--- config.mk ---
export PLATFORM = ihp-sg13g2
export DESIGN_NAME = ps2_key_decoder
export DESIGN_NICKNAME = d
export VERILOG_FILES = /design/src/rtl/ps2_key_decoder_pkg.sv /design/src/rtl/ps2_key_decoder_frame_rx.sv /design/src/rtl/ps2_key_decoder.sv
export SDC_FILE = /design/constraint.sdc
export NUM_CORES = 1
export LEC_CHECK = 0
export ABC_AREA = 0
export ABC_CLOCK_PERIOD_IN_PS = 3400
export BUFFER_PORTS_ARGS = -buffer_cell sg13g2_buf_4
export CORE_UTILIZATION = 50
export CTS_CLUSTER_SIZE = 7
export DETAILED_ROUTE_END_ITERATION = 8
export GPL_TIMING_DRIVEN = 0
export PLACE_DENSITY = 0.69
export SYNTH_ARGS = -nofsm -noshare
export SYNTH_HDL_FRONTEND = slang
export SYNTH_SLANG_ARGS = --single-unit
--- constraint.sdc ---
create_clock -name clock -period 3.4 [get_ports clock]
set_input_delay 0.34 -clock clock [delete_from_list [all_inputs] [get_ports clock]]
set_output_delay 0.34 -clock clock [all_outputs]
set_load 0.02 [all_outputs]
--- src/rtl/ps2_key_decoder_pkg.sv ---
// Shared types and constants for the PS/2 key decoder.
package ps2_pkg;

  localparam int SOUND_CODE_W = 4;

  typedef enum logic [1:0] {
    IDLE   = 2'd0,
    DATA   = 2'd1,
    PARITY = 2'd2,
    STOP   = 2'd3
  } frame_state_e;

  localparam logic [7:0] BREAK_CODE = 8'hF0;
  localparam logic [7:0] EXT_CODE   = 8'hE0;

  localparam logic [7:0] KEY_0 = 8'h45;
  localparam logic [7:0] KEY_1 = 8'h16;
  localparam logic [7:0] KEY_2 = 8'h1E;
  localparam logic [7:0] KEY_3 = 8'h26;
  localparam logic [7:0] KEY_4 = 8'h25;
  localparam logic [7:0] KEY_5 = 8'h2E;
  localparam logic [7:0] KEY_6 = 8'h36;
  localparam logic [7:0] KEY_7 = 8'h3D;
  localparam logic [7:0] KEY_8 = 8'h3E;
  localparam logic [7:0] KEY_9 = 8'h46;
  localparam logic [7:0] KEY_A = 8'h1C;
  localparam logic [7:0] KEY_B = 8'h32;
  localparam logic [7:0] KEY_C = 8'h21;
  localparam logic [7:0] KEY_D = 8'h23;
  localparam logic [7:0] KEY_E = 8'h24;
  localparam logic [7:0] KEY_F = 8'h2B;

  // Returns {hit, sound_code}; hit=0 for keys outside 0-9/A-F.
  function automatic logic [SOUND_CODE_W:0] key_lookup(input logic [7:0] code);
    logic [SOUND_CODE_W:0] res;
    res = '0;
    case (code)
      KEY_0: res = {1'b1, 4'h0};
      KEY_1: res = {1'b1, 4'h1};
      KEY_2: res = {1'b1, 4'h2};
      KEY_3: res = {1'b1, 4'h3};
      KEY_4: res = {1'b1, 4'h4};
      KEY_5: res = {1'b1, 4'h5};
      KEY_6: res = {1'b1, 4'h6};
      KEY_7: res = {1'b1, 4'h7};
      KEY_8: res = {1'b1, 4'h8};
      KEY_9: res = {1'b1, 4'h9};
      KEY_A: res = {1'b1, 4'hA};
      KEY_B: res = {1'b1, 4'hB};
      KEY_C: res = {1'b1, 4'hC};
      KEY_D: res = {1'b1, 4'hD};
      KEY_E: res = {1'b1, 4'hE};
      KEY_F: res = {1'b1, 4'hF};
      default: res = '0;
    endcase
    return res;
  endfunction

endpackage

--- src/rtl/ps2_key_decoder_frame_rx.sv ---
// PS/2 frame receiver: synchroniser, falling-edge detect, frame FSM,
// parity/stop check and inter-edge watchdog. Strobes are combinational
// in the cycle the stop-bit edge is seen; the caller registers them.
module ps2_frame_rx
  import ps2_pkg::*;
#(
  parameter int TIMEOUT_CYC = 50000,
  parameter int SYNC_STAGES = 2
) (
  input  logic       clock_i,
  input  logic       rst_ni,
  input  logic       ps2_clk_i,
  input  logic       ps2_dat_i,
  output logic [7:0] rx_byte_o,
  output logic       rx_vld_o,
  output logic       rx_err_o
);

  localparam int WD_W = $clog2(TIMEOUT_CYC + 1);

  logic [SYNC_STAGES-1:0] clk_sync_q, dat_sync_q;
  logic                   clk_prev_q;
  frame_state_e           state_q, state_d;
  logic [2:0]             bit_cnt_q, bit_cnt_d;
  logic [7:0]             shift_q, shift_d;
  logic                   par_q, par_d;
  logic [WD_W-1:0]        wd_q, wd_d;

  logic clk_s, dat_s, fall;

  assign clk_s = clk_sync_q[SYNC_STAGES-1];
  assign dat_s = dat_sync_q[SYNC_STAGES-1];
  assign fall  = clk_prev_q & ~clk_s;

  // Synchronisers and previous-clock flop; idle-high bus so reset to 1.
  always_ff @(posedge clock_i or negedge rst_ni) begin
    if (!rst_ni) begin
      clk_sync_q <= '1;
      dat_sync_q <= '1;
      clk_prev_q <= 1'b1;
    end else begin
      clk_sync_q <= {clk_sync_q[SYNC_STAGES-2:0], ps2_clk_i};
      dat_sync_q <= {dat_sync_q[SYNC_STAGES-2:0], ps2_dat_i};
      clk_prev_q <= clk_s;
    end
  end

  // Frame FSM and datapath registers.
  always_ff @(posedge clock_i or negedge rst_ni) begin
    if (!rst_ni) begin
      state_q   <= IDLE;
      bit_cnt_q <= '0;
      shift_q   <= '0;
      par_q     <= 1'b0;
      wd_q      <= '0;
    end else begin
      state_q   <= state_d;
      bit_cnt_q <= bit_cnt_d;
      shift_q   <= shift_d;
      par_q     <= par_d;
      wd_q      <= wd_d;
    end
  end

  // Next-state: advance on each falling edge, abandon the frame on watchdog expiry.
  always_comb begin
    state_d   = state_q;
    bit_cnt_d = bit_cnt_q;
    shift_d   = shift_q;
    par_d     = par_q;
    wd_d      = '0;
    rx_vld_o  = 1'b0;
    rx_err_o  = 1'b0;
    if (state_q != IDLE) wd_d = wd_q + WD_W'(1);
    if (fall) begin
      wd_d = '0;
      case (state_q)
        IDLE: begin
          // A falling edge with data high is treated as a glitch.
          if (!dat_s) begin
            state_d   = DATA;
            bit_cnt_d = '0;
          end
        end
        DATA: begin
          shift_d   = {dat_s, shift_q[7:1]};
          bit_cnt_d = bit_cnt_q + 3'd1;
          if (bit_cnt_q == 3'd7) state_d = PARITY;
        end
        PARITY: begin
          par_d   = dat_s;
          state_d = STOP;
        end
        STOP: begin
          state_d = IDLE;
          if (dat_s && ((^shift_q) ^ par_q)) rx_vld_o = 1'b1;
          else                               rx_err_o = 1'b1;
        end
        default: state_d = IDLE;
      endcase
    end else if (state_q != IDLE && wd_q == WD_W'(TIMEOUT_CYC - 1)) begin
      state_d = IDLE;
      wd_d    = '0;
    end
  end

  assign rx_byte_o = shift_q;

endmodule

--- src/rtl/ps2_key_decoder.sv ---
// PS/2 key decoder: filters break/extended sequences and maps hex-key
// make codes to a 4-bit sound code with a one-cycle strobe.
module ps2_key_decoder
  import ps2_pkg::*;
#(
  parameter int TIMEOUT_CYC = 50000,
  parameter int SYNC_STAGES = 2
) (
  input  logic                    clock,
  input  logic                    reset,
  input  logic                    ps2_clk,
  input  logic                    ps2_dat,
  output logic [SOUND_CODE_W-1:0] ps2_data,
  output logic                    ps2_en,
  output logic                    frame_err
);

  logic [7:0] rx_byte;
  logic       rx_vld, rx_err;

  logic                    brk_q, brk_d;
  logic                    ext_q, ext_d;
  logic [SOUND_CODE_W-1:0] data_q, data_d;
  logic                    en_q, en_d;
  logic                    err_q, err_d;
  logic [SOUND_CODE_W:0]   lut;

  ps2_frame_rx #(
    .TIMEOUT_CYC (TIMEOUT_CYC),
    .SYNC_STAGES (SYNC_STAGES)
  ) u_frame_rx (
    .clock_i   (clock),
    .rst_ni    (reset),
    .ps2_clk_i (ps2_clk),
    .ps2_dat_i (ps2_dat),
    .rx_byte_o (rx_byte),
    .rx_vld_o  (rx_vld),
    .rx_err_o  (rx_err)
  );

  // Flag and output registers.
  always_ff @(posedge clock or negedge reset) begin
    if (!reset) begin
      brk_q  <= 1'b0;
      ext_q  <= 1'b0;
      data_q <= '0;
      en_q   <= 1'b0;
      err_q  <= 1'b0;
    end else begin
      brk_q  <= brk_d;
      ext_q  <= ext_d;
      data_q <= data_d;
      en_q   <= en_d;
      err_q  <= err_d;
    end
  end

  // Byte decode: prefixes set flags, the byte after a prefix is swallowed.
  always_comb begin
    brk_d  = brk_q;
    ext_d  = ext_q;
    data_d = data_q;
    en_d   = 1'b0;
    err_d  = rx_err;
    lut    = key_lookup(rx_byte);
    if (rx_vld) begin
      if (rx_byte == BREAK_CODE) begin
        brk_d = 1'b1;
      end else if (rx_byte == EXT_CODE) begin
        ext_d = 1'b1;
      end else if (brk_q || ext_q) begin
        brk_d = 1'b0;
        ext_d = 1'b0;
      end else if (lut[SOUND_CODE_W]) begin
        data_d = lut[SOUND_CODE_W-1:0];
        en_d   = 1'b1;
      end
    end
  end

  assign ps2_data  = data_q;
  assign ps2_en    = en_q;
  assign frame_err = err_q;

endmodule

-- Word-level counts from Yosys, hierarchy flattened
Index checks and enable logic that the tools add are counted.
- output and inout port bits: 6
- register bits: 43
- bitwise logic cells: 6
- $add $sub $neg: 2
- equal/unequal tests: 27
- mux-type cells: 26
- reduce and logical (&&, ||, !) cells: 17
- operator list (operator ; number):
    equality test 8 x 6 -> 1 bit (second input constant) ; 11
    one-hot mux 5 bit (16 select lines) ; 1
    2-to-1 mux 16 bit ; 3
    equality test 8 x 5 -> 1 bit (second input constant) ; 3
    adder 16 x 1 -> 16 bit (second input constant) ; 1
    equality test 16 bit (second input constant) ; 1
    equality test 8 x 7 -> 1 bit (second input constant) ; 2
    equality test 8 bit (second input constant) ; 2
    2-to-1 mux 1 bit ; 15
    AND reduction 3 bit ; 4
    nonzero test 2 bit ; 5
    2-to-1 mux 2 bit ; 4
    one-hot mux 2 bit (4 select lines) ; 1
    parity 8 bit ; 1
    != test 3 bit (second input constant) ; 2
    one-hot mux 3 bit (2 select lines) ; 1
    AND reduction 5 bit ; 1
    equality test 2 bit (second input constant) ; 2
    != test 2 bit (second input constant) ; 2
    NOT 1 bit ; 4
    AND reduction 2 bit ; 2
    adder 3 x 1 -> 3 bit (second input constant) ; 1
    equality test 3 bit (second input constant) ; 1
    2-to-1 mux 3 bit ; 1
    6 further kinds ; 7

-- Logic depth before layout (Yosys ltp)
Gate-level depths: netlist of run 1.
- depth in word-level cells: 7
- mapped depth: 7

-- Modules after synthesis
From an unflattened synthesis of run 1, not the netlist that was laid out.
- cell total of the unflattened synthesis: 236
- area, all modules: 4194.7 µm²
- by module, submodules not included (module ; instances ; sequential area each (µm²) ; area each (µm²) ; cells an instance):
    ps2_frame_rx ; 1 ; 1714.6 ; 2942.9 ; 154
    ps2_key_decoder ; 1 ; 391.9 ; 1251.7 ; 82

-- Least setup slack after synthesis of run 1
Ideal clock, no wire load.
- path kind: flip-flop to flip-flop
- from: register u_frame_rx.wd_q[1]
- to: register u_frame_rx.wd_q[15]
- data arrival time: 1178 ps
- path slack: 2101 ps
- cell stages (with the launch flop): 8
- required time: 3279 ps
- period minus slack after synthesis: 1299 ps
- setup time: 121 ps
- cell sequence: dfrbpq_1 > and4_1 > buf_8 > nand4_1 > nor4_2 > nand4_1 > xor2_1 > nor2_2
- word-level cells in the longest chain between the ends: 4
- RTL lines (what ; RTL line ; source):
    start: declaration ; ps2_key_decoder_frame_rx.sv:27 ; logic [WD_W-1:0] wd_q, wd_d;
    start signal: assignment ; ps2_key_decoder_frame_rx.sv:61 ; wd_q <= wd_d;
    adder 16 x 1 -> 16 bit / equality test 16 bit (equally long branches) ; ps2_key_decoder_frame_rx.sv:74, ps2_key_decoder_frame_rx.sv:101 ;
    2-to-1 mux 16 bit / logical AND 1 bit (equally long branches) ; ps2_key_decoder_frame_rx.sv:74, ps2_key_decoder_frame_rx.sv:101 ;
    2-to-1 mux 16 bit * ; ps2_key_decoder_frame_rx.sv:101 ; end else if (state_q != IDLE && wd_q == WD_W'(TIMEOUT_CYC - 1)) begin
    2-to-1 mux 16 bit * ; ps2_key_decoder_frame_rx.sv:75 ; if (fall) begin
    named net u_frame_rx.wd_d[15] ; ps2_key_decoder_frame_rx.sv:27 ;
The timed path passes the listed nets; every way through them passes the cells marked *.
A chain may end at the register's enable or synchronous reset.

-- Final worst setup path of run 1
- from: register u_frame_rx.shift_q[2] (netlist: u_frame_rx.rx_byte_o[2])
- to: register data_q[3] (netlist: ps2_data[3])
- word-level cells in the longest chain between the ends: 7
- RTL lines (what ; RTL line ; source):
    start: declaration ; ps2_key_decoder_frame_rx.sv:25 ; logic [7:0] shift_q, shift_d;
    start signal: assignment ; ps2_key_decoder_frame_rx.sv:59 ; shift_q <= shift_d;
    parity 8 bit ; ps2_key_decoder_frame_rx.sv:96 ; if (dat_s && ((^shift_q) ^ par_q)) rx_vld_o = 1'b1;
    bitwise XOR 1 bit ; ps2_key_decoder_frame_rx.sv:96 ;
    logical AND 1 bit ; ps2_key_decoder_frame_rx.sv:96 ;
    2-to-1 mux 1 bit ; ps2_key_decoder_frame_rx.sv:96 ;
    2-to-1 mux 1 bit ; ps2_key_decoder_frame_rx.sv:77 ; case (state_q)
    2-to-1 mux 1 bit ; ps2_key_decoder_frame_rx.sv:75 ;
    AND reduction 5 bit (no source line) ; -- ;
    end signal: assignment ; ps2_key_decoder.sv:52 ; data_q <= data_d;
    end: declaration ; ps2_key_decoder.sv:23 ; logic [SOUND_CODE_W-1:0] data_q, data_d;
Several ways; a longest one is shown, not always the timed one.

==> impl_metrics.csv, run 1 <==
group,metric,value,unit
outcome,outcome,"complete, no violations",
power,peakVddDrop,0.00586,V
global_routing,grt_pass1_vias,1894,
timing,finClkSkew,4.90,ps
route,wl_metal3,3020,um
timing,drv_fanout,0,
route,totalWireLength,6080,um
timing,fin_crit_sh,46.2,%
cells_and_area,final_cells,289,
route,wl_metal2,2910,um
synthesis,ys_types,30,
worst_setup_path,start_kind,"flip-flop",
global_routing,antenna_found_initial,0,
timing,finalHoldViolations,0,
power,power_leakage,231,nW
timing,setup_tns,0,ps
route,wl_per_cell,21.0,um
clock_tree,cts_htree_levels,3,
global_routing,overflow,0,
worst_setup_path,max_stage_delay,200,ps
cells_and_area,fin_util,58.1,%
die,die_w,126,um
route,wl_metal4,157,um
die,row_count,23,
synthesis,syn_area,4180,um^2
timing,finalSetupViolCount,0,
clock_tree,cts_setup_buffers,0,
cells_and_area,areaGrowthSynthToFinish,9.68,%
flow_run,cap_violations,0,
synthesis,synth_commonest_cells,"dfrbpq_1, nor2_1, o21ai_1",
place,place_inst,275,
cells_and_area,insertedDiodeCount,0,
timing,min_period,1570,ps
die,taps,0,
route,drc,0,
synthesis,synthMostInstantiatedCell,"dfrbpq_1",
timing,timing.hold.ws,198,ps
clock_tree,cts_resized,0,
place,post-dp-hpwl,4550,um
clock_tree,cts_buffers,9,
worst_setup_path,cp.arrival,1680,ps
timing,max_freq,636,MHz
synthesis,synth.largest_area_cell,"dfrbpq_1",
synthesis,synth.area.top_cells,"dfrbpq_1, nor2_1, xnor2_1",
die,fp.dieH,126,um
clock_tree,cts_tree,"built",
die,core,7890,um^2
synthesis,dominantRegCellSynth,"dfrbpq_1",
synthesis,yosys.area.top_type_share,50.4,%
worst_setup_path,reg2reg_slack,1830,ps
global_routing,grt_max_degree,9,
worst_setup_path,cp_top_family,"simple AND/OR/NAND/NOR gates",
clock_tree,clock_sinks,43,
route,drtIter0Drc,63,
clock_tree,clock_latency,220,ps
power,powerDensity,293,nW/um^2
timing,worstMarginPinSlew,275,ps
worst_setup_path,critPathMaxFanout,8,
route,drtPass1Iterations,4,
route,vias,1772,
global_routing,grt_first_pass_wirelength,10500,um
place,port_buffers,9,
die,initial_utilization,53.0,%
synthesis,ys_warn_count,1,
cells_and_area,nets,290,
die,design.die.area,16000,um^2
synthesis,syn_avg_cell_area,16.7,um^2
die,io_pins,10,
clock_tree,hold_buffers,0,
route,antenna_left,0,
synthesis,ys_seq_elements,43,
timing,rsz0062_at_grt,"false",
timing,slew_viol_final,0,
clock_tree,clock_path_buffers,2,
clock_tree,clk_pin_slew,40,ps
cells_and_area,nFillCells,406,
global_routing,globalRouteTotalUtil,5.79,%
worst_setup_path,worstSetupPathType,"flip-flop to flip-flop",
worst_setup_path,critPathBufInv,3,
worst_setup_path,crit_required,3510,ps
worst_setup_path,crit_chain,"buf_2, buf_1, inv_1, nor4_1, a221oi_1, and4_1, nor3_2, mux2_1",
synthesis,netlist_instances,250,
place,gp_congestion,0.456,
route,vias_per_cell,6.13,
power,fin_total_pwr,1.34,mW
timing,slew_headroom,89.0,%
worst_hold_path,hp-class,"flip-flop to flip-flop",
synthesis,yosysSeqAreaShare,50.4,%
clock_tree,clock_tree.root_cell,"buf_4",
synthesis,syn-num-nets,254,
cells_and_area,drive_gt1_share,9.00,%
worst_setup_path,crit_path_top_delay_cell,"mux2_1",
worst_setup_path,endpoint_kind,"flip-flop",
metal layers:
| metal | part of all wire (%) | vias to the layer above | GRT usage [%] |
|---|---|---|---|
| Metal1 | - | 953 | - |
| Metal2 | 48 | 791 | 13.3 |
| Metal3 | 50 | 28 | 10.2 |
| Metal4 | 2.6 | 0 | 0 |
| Metal5 | 0 | - | 0 |
kinds of logic after synthesis:
logic type / synth area share, %
AO/OA/AOI/OAI: 7.60
XOR/XNOR: 7.99
flip-flops: 50.4
multiplexers: 5.21
buffers and inverters: 4.26
AND/OR/NAND/NOR: 24.5
through the flow:
step                setup slack, ps  instance area, um^2
floorplan                      2100                 4180
global placement               1960                 4310
detailed placement             1840                 4430
CTS                            1830                 4580
global route                   1720                 4580
finish                         1830                 4580
state kept, by name, indices dropped and copies added (netlist names):
name                   count
u_frame_rx.state_q         2
u_frame_rx.bit_cnt_q       3
u_frame_rx.clk_sync_q      2
frame_err                  1
brk_q                      1
u_frame_rx.par_q           1
u_frame_rx.wd_q           16
ps2_data                   4
u_frame_rx.clk_prev_q      1
ps2_en                     1
u_frame_rx.rx_byte_o       8
ext_q                      1
u_frame_rx.dat_sync_q      2
cells in the final DEF, fill, tap and decap left out, drive strengths merged:
cell    instances
and3            4
nor2           32
inv            19
nor4            5
dfrbpq         43
nor2b           7
and4            3
xor2            8
or2             4
and2            3
o21ai          24
nand3           9
nand4           6
mux2           12
a22oi           2
or3             1
nand2b          9
nand2          18
nand3b          3
xnor2          15
a21oi           7
nor3            9
buf            45
a221oi          1
layout make-up:
class / instances / area, um^2 / share of cell area (%)
sequential: 43 / 2110 / 46.0
buffer: 11 / 102 / 2.22
timing repair buffer: 25 / 247 / 5.38
multi-input combinational: 182 / 1890 / 41.3
clock buffer: 9 / 131 / 2.85
inverter: 14 / 76.2 / 1.66
clock inverter: 5 / 27.2 / 0.594
power breakdown:
group | switching, mW | total, mW | internal, mW
combinational | 0.182 | 0.326 | 0.144
sequential | 0.0363 | 0.800 | 0.763
clock | 0.114 | 0.216 | 0.102
total | 0.333 | 1.34 | 1.01
final timing paths:
check                                               startpoint                                  end  cells past startpoint
max reg2reg                u_frame_rx.rx_byte_o[2]$_DFFE_PN0P_              ps2_data[3]$_DFFE_PN0P_                      8
min                         u_frame_rx.clk_sync_q[0]$_DFF_PN1_   u_frame_rx.clk_sync_q[1]$_DFF_PN1_                      0
min in group asynchronous                                reset         u_frame_rx.wd_q[1]$_DFF_PN0_                      2
max                        u_frame_rx.rx_byte_o[2]$_DFFE_PN0P_              ps2_data[3]$_DFFE_PN0P_                      8
min reg2reg                 u_frame_rx.clk_sync_q[0]$_DFF_PN1_   u_frame_rx.clk_sync_q[1]$_DFF_PN1_                      0
max in group asynchronous                                reset  u_frame_rx.rx_byte_o[3]$_DFFE_PN0P_                      3
Power figures use the tool's default switching activity.
==> run 2: changes to the inputs <==
- ABC_CLOCK_PERIOD_IN_PS: 3400 -> 1300
- PLACE_DENSITY: 0.69 -> 0.72
- clock period: 3.4 -> 1.3 ns (I/O delays scaled with it)
==> run 2 against run 1 <==
Against the previous run: clock power grew to 2.6 times the previous value; power grew to 3.0 times the previous value; first-iteration DRC count is 130% higher; clock-buffer cell count stayed put; wire length is 31% higher; critical path depth is 5 higher; core utilization is 9.4 points higher; fmax is 13% higher; clock skew hardly changed; combinational power grew to 4.3 times the previous value; worst setup slack worse by 1900 ps; sequential cell count stayed put; the run now ends with negative setup slack unresolved; highest routed layer unchanged.
==> impl_metrics.csv, run 2 (synthesis gave the netlist of run 1 again) <==
group,metric,value,unit
outcome,outcome,"complete, but fails checks",
outcome,failed_checks,"negative setup slack",
timing,finClkSkew,4.60,ps
worst_setup_path,cp_top_family,"buffers and inverters",
worst_setup_path,cp.arrival,1500,ps
power,peakVddDrop,0.00841,V
die,row_count,23,
power,swShare,26.9,%
worst_hold_path,hp-class,"flip-flop to flip-flop",
die,taps,0,
worst_setup_path,critPathMaxFanout,8,
timing,finalSetupViolCount,6,
route,drtIter0Drc,148,
worst_setup_path,max_stage_delay,210,ps
clock_tree,clock_latency,230,ps
route,vias_per_cell,6.13,
place,port_buffers,9,
power,p_sw,1.10,mW
cells_and_area,final_cell_mix,"buf_1, dfrbpq_1, nor2_1, o21ai_1, buf_4",
route,totalWireLength,7940,um
timing,setup_tns,-387,ps
worst_setup_path,crit_required,1410,ps
global_routing,grt_max_degree,9,
power,power_leakage,203,nW
timing,max_freq,721,MHz
route,vias,2163,
timing,rsz0062_at_grt,"true",
worst_setup_path,worstSetupPathType,"flip-flop to flip-flop",
die,core,7890,um^2
cells_and_area,fin_util,67.5,%
power,comb_power_share,34.1,%
flow_run,cap_violations,0,
route,drtPass1Iterations,4,
global_routing,grt_pass1_vias,2183,
worst_setup_path,critPathBufInv,9,
clock_tree,clock_tree.root_cell,"buf_4",
route,antenna_left,0,
timing,slew_viol_final,0,
cells_and_area,areaGrowthSynthToFinish,27.4,%
die,initial_utilization,53.0,%
place,gp_congestion,0.449,
power,power.share.clock,13.9,%
route,drc,0,
worst_setup_path,start_kind,"flip-flop",
timing,post-route-worst-setup-slack,-87.1,ps
cells_and_area,layout_commonest_cell,"buf_1",
clock_tree,clock_sinks,43,
timing,fin_crit_sh,107,%
cells_and_area,multiInputGateArea,1970,um^2
power,sequentialPowerShare,52.0,%
clock_tree,clk_pin_slew,50,ps
worst_setup_path,crit_path_top_delay_cell,"dfrbpq_2",
die,fp.dieH,126,um
worst_setup_path,critPathLaunch,"u_frame_rx.rx_byte_o[0]$_DFFE_PN0P_",
worst_setup_path,endpoint_kind,"flip-flop",
power,powerDensity,764,nW/um^2
place,place_area,4430,um^2
die,design.die.area,16000,um^2
place,post-dp-hpwl,4620,um
global_routing,antenna_found_initial,0,
worst_setup_path,crit_chain,"buf_2, buf_8, inv_1, nor3_2, nand3_1, buf_1, buf_1, buf_1, buf_1, buf_1, buf_1, nand3_1, mux2_1",
global_routing,grt_first_pass_wirelength,13100,um
timing,slew_headroom,90.4,%
cells_and_area,insertedDiodeCount,0,
cells_and_area,drive_gt1_share,17.8,%
clock_tree,cts_buffers,9,
worst_setup_path,path_common_cell,"buf_1",
worst_hold_path,min_from,"u_frame_rx.clk_sync_q[0]$_DFF_PN1_",
die,io_pins,10,
global_routing,globalRouteTotalUtil,7.33,%
cells_and_area,largest_reg_flops,16,
clock_tree,cts_tree,"built",
cells_and_area,seq_area,2130,um^2
timing,worstMarginPinSlew,240,ps
power,fin_total_pwr,4.07,mW
route,wl_per_cell,22.5,um
clock_tree,cts_htree_levels,3,
cells_and_area,nFillCells,335,
worst_setup_path,timing.rr.start,"u_frame_rx.rx_byte_o[0]$_DFFE_PN0P_",
cells_and_area,largest_register,"u_frame_rx.wd_q",
timing,min_period,1390,ps
cells_and_area,finalInstanceArea,5330,um^2
timing,finalHoldViolations,0,
global_routing,overflow,0,
power,power.internal,2.97,mW
die,die_w,126,um
timing,drv_fanout,0,
cells_and_area,nets,354,
clock_tree,clock_path_buffers,2,
[run 2: power groups by stage]
stage / clock [mW] / combinational (mW) / sequential (mW)
2_1_floorplan: 0 / 0.652 / 2.09
3_3_place_gp: 0 / 0.793 / 2.11
3_5_place_dp: 0 / 0.846 / 2.12
4_1_cts: 0.580 / 1.33 / 2.12
5_1_grt: 0.634 / 1.53 / 2.13
6_report: 0.565 / 1.39 / 2.12
[run 2: path summary, 6_finish.rpt]
kind / to / slack, ps / cells past startpoint
min in group asynchronous: u_frame_rx.rx_byte_o[3]$_DFFE_PN0P_ / 280 / 2
min: u_frame_rx.clk_sync_q[1]$_DFF_PN1_ / 200 / 0
max: ps2_data[3]$_DFFE_PN0P_ / -90 / 13
min reg2reg: u_frame_rx.clk_sync_q[1]$_DFF_PN1_ / 200 / 0
max reg2reg: ps2_data[3]$_DFFE_PN0P_ / -90 / 13
max in group asynchronous: u_frame_rx.rx_byte_o[1]$_DFFE_PN0P_ / 470 / 4
[run 2: routing by layer]
layer | vias to the layer above | wire length (um) | global-route usage, %
Metal4 | 0 | 647 | 1.34
Metal3 | 111 | 3290 | 10.9
Metal2 | 967 | 4000 | 18.1
Metal1 | 1085 | - | -
Metal5 | - | 0 | 0
[run 2: timing repair]
item | CTS | global route
setup buffers | 53 | 18
pin swaps | 20 | 24
gates resized for setup | 42 | 18
setup endpoints to repair | 10 | 13
hold buffers | 0 | 2
hold endpoints to repair | 0 | 2
[run 2: cell type report]
cell class / instances / area share, %
sequential: 43 / 40.0
multi-input combinational: 182 / 37.0
timing repair buffer: 90 / 15.6
buffer: 10 / 2.93
clock buffer: 9 / 2.45
inverter: 14 / 1.53
clock inverter: 5 / 0.511
[run 2: through the flow]
stage	std cells	setup slack (ps)	hold slack (ps)
2_1_floorplan	250	0.902	181
3_3_place_gp	259	-159	185
3_5_place_dp	275	-283	184
4_1_cts	341	-23.0	6.41
5_1_grt	353	-163	205
6_report	353	-87.1	196
==> run 3: changes to the inputs <==
- BUFFER_PORTS_ARGS: -buffer_cell sg13g2_buf_4 -> unset
- DONT_BUFFER_PORTS: unset -> 1
- PLACE_DENSITY: 0.72 -> 0.7
==> run 3 against run 2 <==
Against the previous run: the flow finishes with violations (max-fanout violations, negative setup slack); worst setup slack improved by 12 ps; final cell count decreased by 9.6%; clock power decreased by 2%; clock-buffer cell count unchanged; fmax increased by 0.87%; first-iteration DRC count decreased by 41%; critical path depth decreased by 5; power decreased by 2.0%; clock skew about the same; critical path type unchanged; largest power group unchanged; highest routed layer is now Metal5.
==> impl_metrics.csv, run 3 (synthesis gave the netlist of run 1 again) <==
group,metric,value,unit
outcome,outcome,"complete, but fails checks",
outcome,failed_checks,"max-fanout violations, negative setup slack",
timing,rsz0062_at_grt,"true",
die,io_pins,10,
worst_setup_path,crit_required,1410,ps
timing,post-route-worst-setup-slack,-75.1,ps
worst_setup_path,worstRegToRegCells,8,
clock_tree,cts_htree_levels,3,
global_routing,antenna_found_initial,0,
cells_and_area,fin_util,64.9,%
die,design.die.area,16000,um^2
power,sequentialPowerShare,52.9,%
cells_and_area,areaGrowthSynthToFinish,22.6,%
cells_and_area,final_cell_mix,"buf_1, dfrbpq_1, nor2_1, o21ai_1, inv_1",
cells_and_area,drive_gt1_share,17.6,%
die,initial_utilization,53.0,%
worst_hold_path,hp-class,"input pin to asynchronous set/reset pin",
clock_tree,clock_latency,230,ps
global_routing,globalRouteTotalUtil,6.21,%
worst_setup_path,reg2reg_slack,-80,ps
timing,setup_tns,-392,ps
cells_and_area,final_cells,319,
die,row_count,23,
timing,min_period,1380,ps
route,vias,1951,
worst_setup_path,timing.rr.start,"u_frame_rx.rx_byte_o[5]$_DFFE_PN0P_",
timing,max_freq,727,MHz
worst_setup_path,critPathMaxFanout,4,
die,fp.dieH,126,um
die,core,7890,um^2
route,drtPass1Iterations,4,
route,drc,0,
die,taps,0,
timing,finalHoldViolations,0,
power,power.internal,2.98,mW
route,vias_per_cell,6.12,
route,drtIter0Drc,87,
route,wl_per_cell,22.7,um
place,port_buffers,0,
worst_setup_path,endpoint_kind,"flip-flop",
route,totalWireLength,7230,um
cells_and_area,nFillCells,385,
global_routing,overflow,0,
power,power.share.clock,13.8,%
flow_run,cap_violations,0,
cells_and_area,largest_register,"u_frame_rx.wd_q",
power,peakVddDrop,0.00586,V
cells_and_area,insertedDiodeCount,0,
global_routing,grt_max_degree,40,
timing,fin_crit_sh,106,%
clock_tree,cts_buffers,9,
power,powerDensity,778,nW/um^2
power,fin_total_pwr,3.99,mW
worst_setup_path,worstSetupPathType,"flip-flop to flip-flop",
worst_setup_path,cp.arrival,1490,ps
die,die_w,126,um
timing,slew_headroom,92.4,%
clock_tree,clk_pin_slew,40,ps
global_routing,grt_first_pass_wirelength,11100,um
power,power_leakage,207,nW
cells_and_area,largest_reg_flops,16,
place,post-dp-hpwl,4130,um
global_routing,grt_pass1_vias,1857,
timing,worstMarginPinSlew,190,ps
clock_tree,clock_path_buffers,2,
timing,slew_viol_final,0,
route,antenna_left,0,
timing,finClkSkew,4.61,ps
place,gp_congestion,0.453,
clock_tree,cts_tree,"built",
place,place_inst,259,
timing,drv_fanout,1,
worst_setup_path,crit-reg2reg-capture,"ps2_data[3]$_DFFE_PN0P_",
power,comb_power_share,33.3,%
clock_tree,clock_tree.root_cell,"buf_4",
clock_tree,clock_sinks,43,
worst_setup_path,start_kind,"flip-flop",
timing,finalSetupViolCount,6,
power,p_sw,1.00,mW
cells_and_area,layout_commonest_cell,"buf_1",
cells_and_area,nets,320,
power,swShare,25.2,%
## run 3: area by class of cell
| type | count | area, um^2 | area share (%) |
|---|---|---|---|
| Timing Repair Buffer | 56 | 639 | 12.5 |
| Sequential cell | 43 | 2120 | 41.4 |
| Inverter | 14 | 81.6 | 1.59 |
| Multi-Input combinational cell | 182 | 1970 | 38.4 |
| Buffer | 10 | 156 | 3.05 |
| Clock inverter | 5 | 27.2 | 0.531 |
| Clock buffer | 9 | 131 | 2.55 |
## run 3: power groups by stage
stage	registers, mW	clock network [mW]	logic (mW)
after floorplan	2.09	0	0.652
final	2.11	0.551	1.33
after detailed placement	2.12	0	0.816
after global routing	2.12	0.619	1.44
after global placement	2.11	0	0.773
after CTS	2.10	0.570	1.11
## run 3: worst max-delay path by stage
| stage | start | to |
|---|---|---|
| 2_1_floorplan | u_frame_rx.wd_q[1]$_DFF_PN0_ | u_frame_rx.wd_q[15]$_DFF_PN0_ |
| 3_3_place_gp | u_frame_rx.rx_byte_o[2]$_DFFE_PN0P_ | ps2_data[3]$_DFFE_PN0P_ |
| 3_5_place_dp | u_frame_rx.rx_byte_o[2]$_DFFE_PN0P_ | ps2_data[1]$_DFFE_PN0P_ |
| 4_1_cts | u_frame_rx.rx_byte_o[3]$_DFFE_PN0P_ | ps2_data[1]$_DFFE_PN0P_ |
| 5_1_grt | u_frame_rx.rx_byte_o[5]$_DFFE_PN0P_ | ps2_data[3]$_DFFE_PN0P_ |
| 6_report | u_frame_rx.rx_byte_o[5]$_DFFE_PN0P_ | ps2_data[3]$_DFFE_PN0P_ |
## run 3: per-stage QoR
stage                     area [um^2]  setup WS, ps  hold slack [ps]
final                            5120         -75.1              106
after global routing             5120          -142             77.8
after CTS                        4820         -19.9            0.363
after detailed placement         4240          -266              182
after global placement           4180          -151              181
after floorplan                  4180         0.902              181
## run 3: metal layers
metal / vias to the layer above / routed length, um / part of all wire, % / track usage [%]
Metal1: 1014 / - / - / -
Metal2: 876 / 3970 / 55 / 16.5
Metal3: 59 / 2870 / 40 / 8.90
Metal4: 2 / 384 / 5.3 / 0.417
Metal5: - / 4 / 0.055 / 0
## run 3: worst max-delay path, stage by stage (launching register included)
cell and delay (ps):
dfrbpq_2 200, buf_1 70, buf_1 70, xnor2_1 100
xnor2_1 140, or3_1 160, mux2_2 150, nor3_2 170
mux2_1 210
## run 3: repair_timing
action	4_1_cts	5_1_grt
hold endpoints to repair	7	35
pin swaps	14	12
resized for setup	39	15
endpoints found under the setup margin	8	12
setup buffers	23	20
hold buffers	3	2
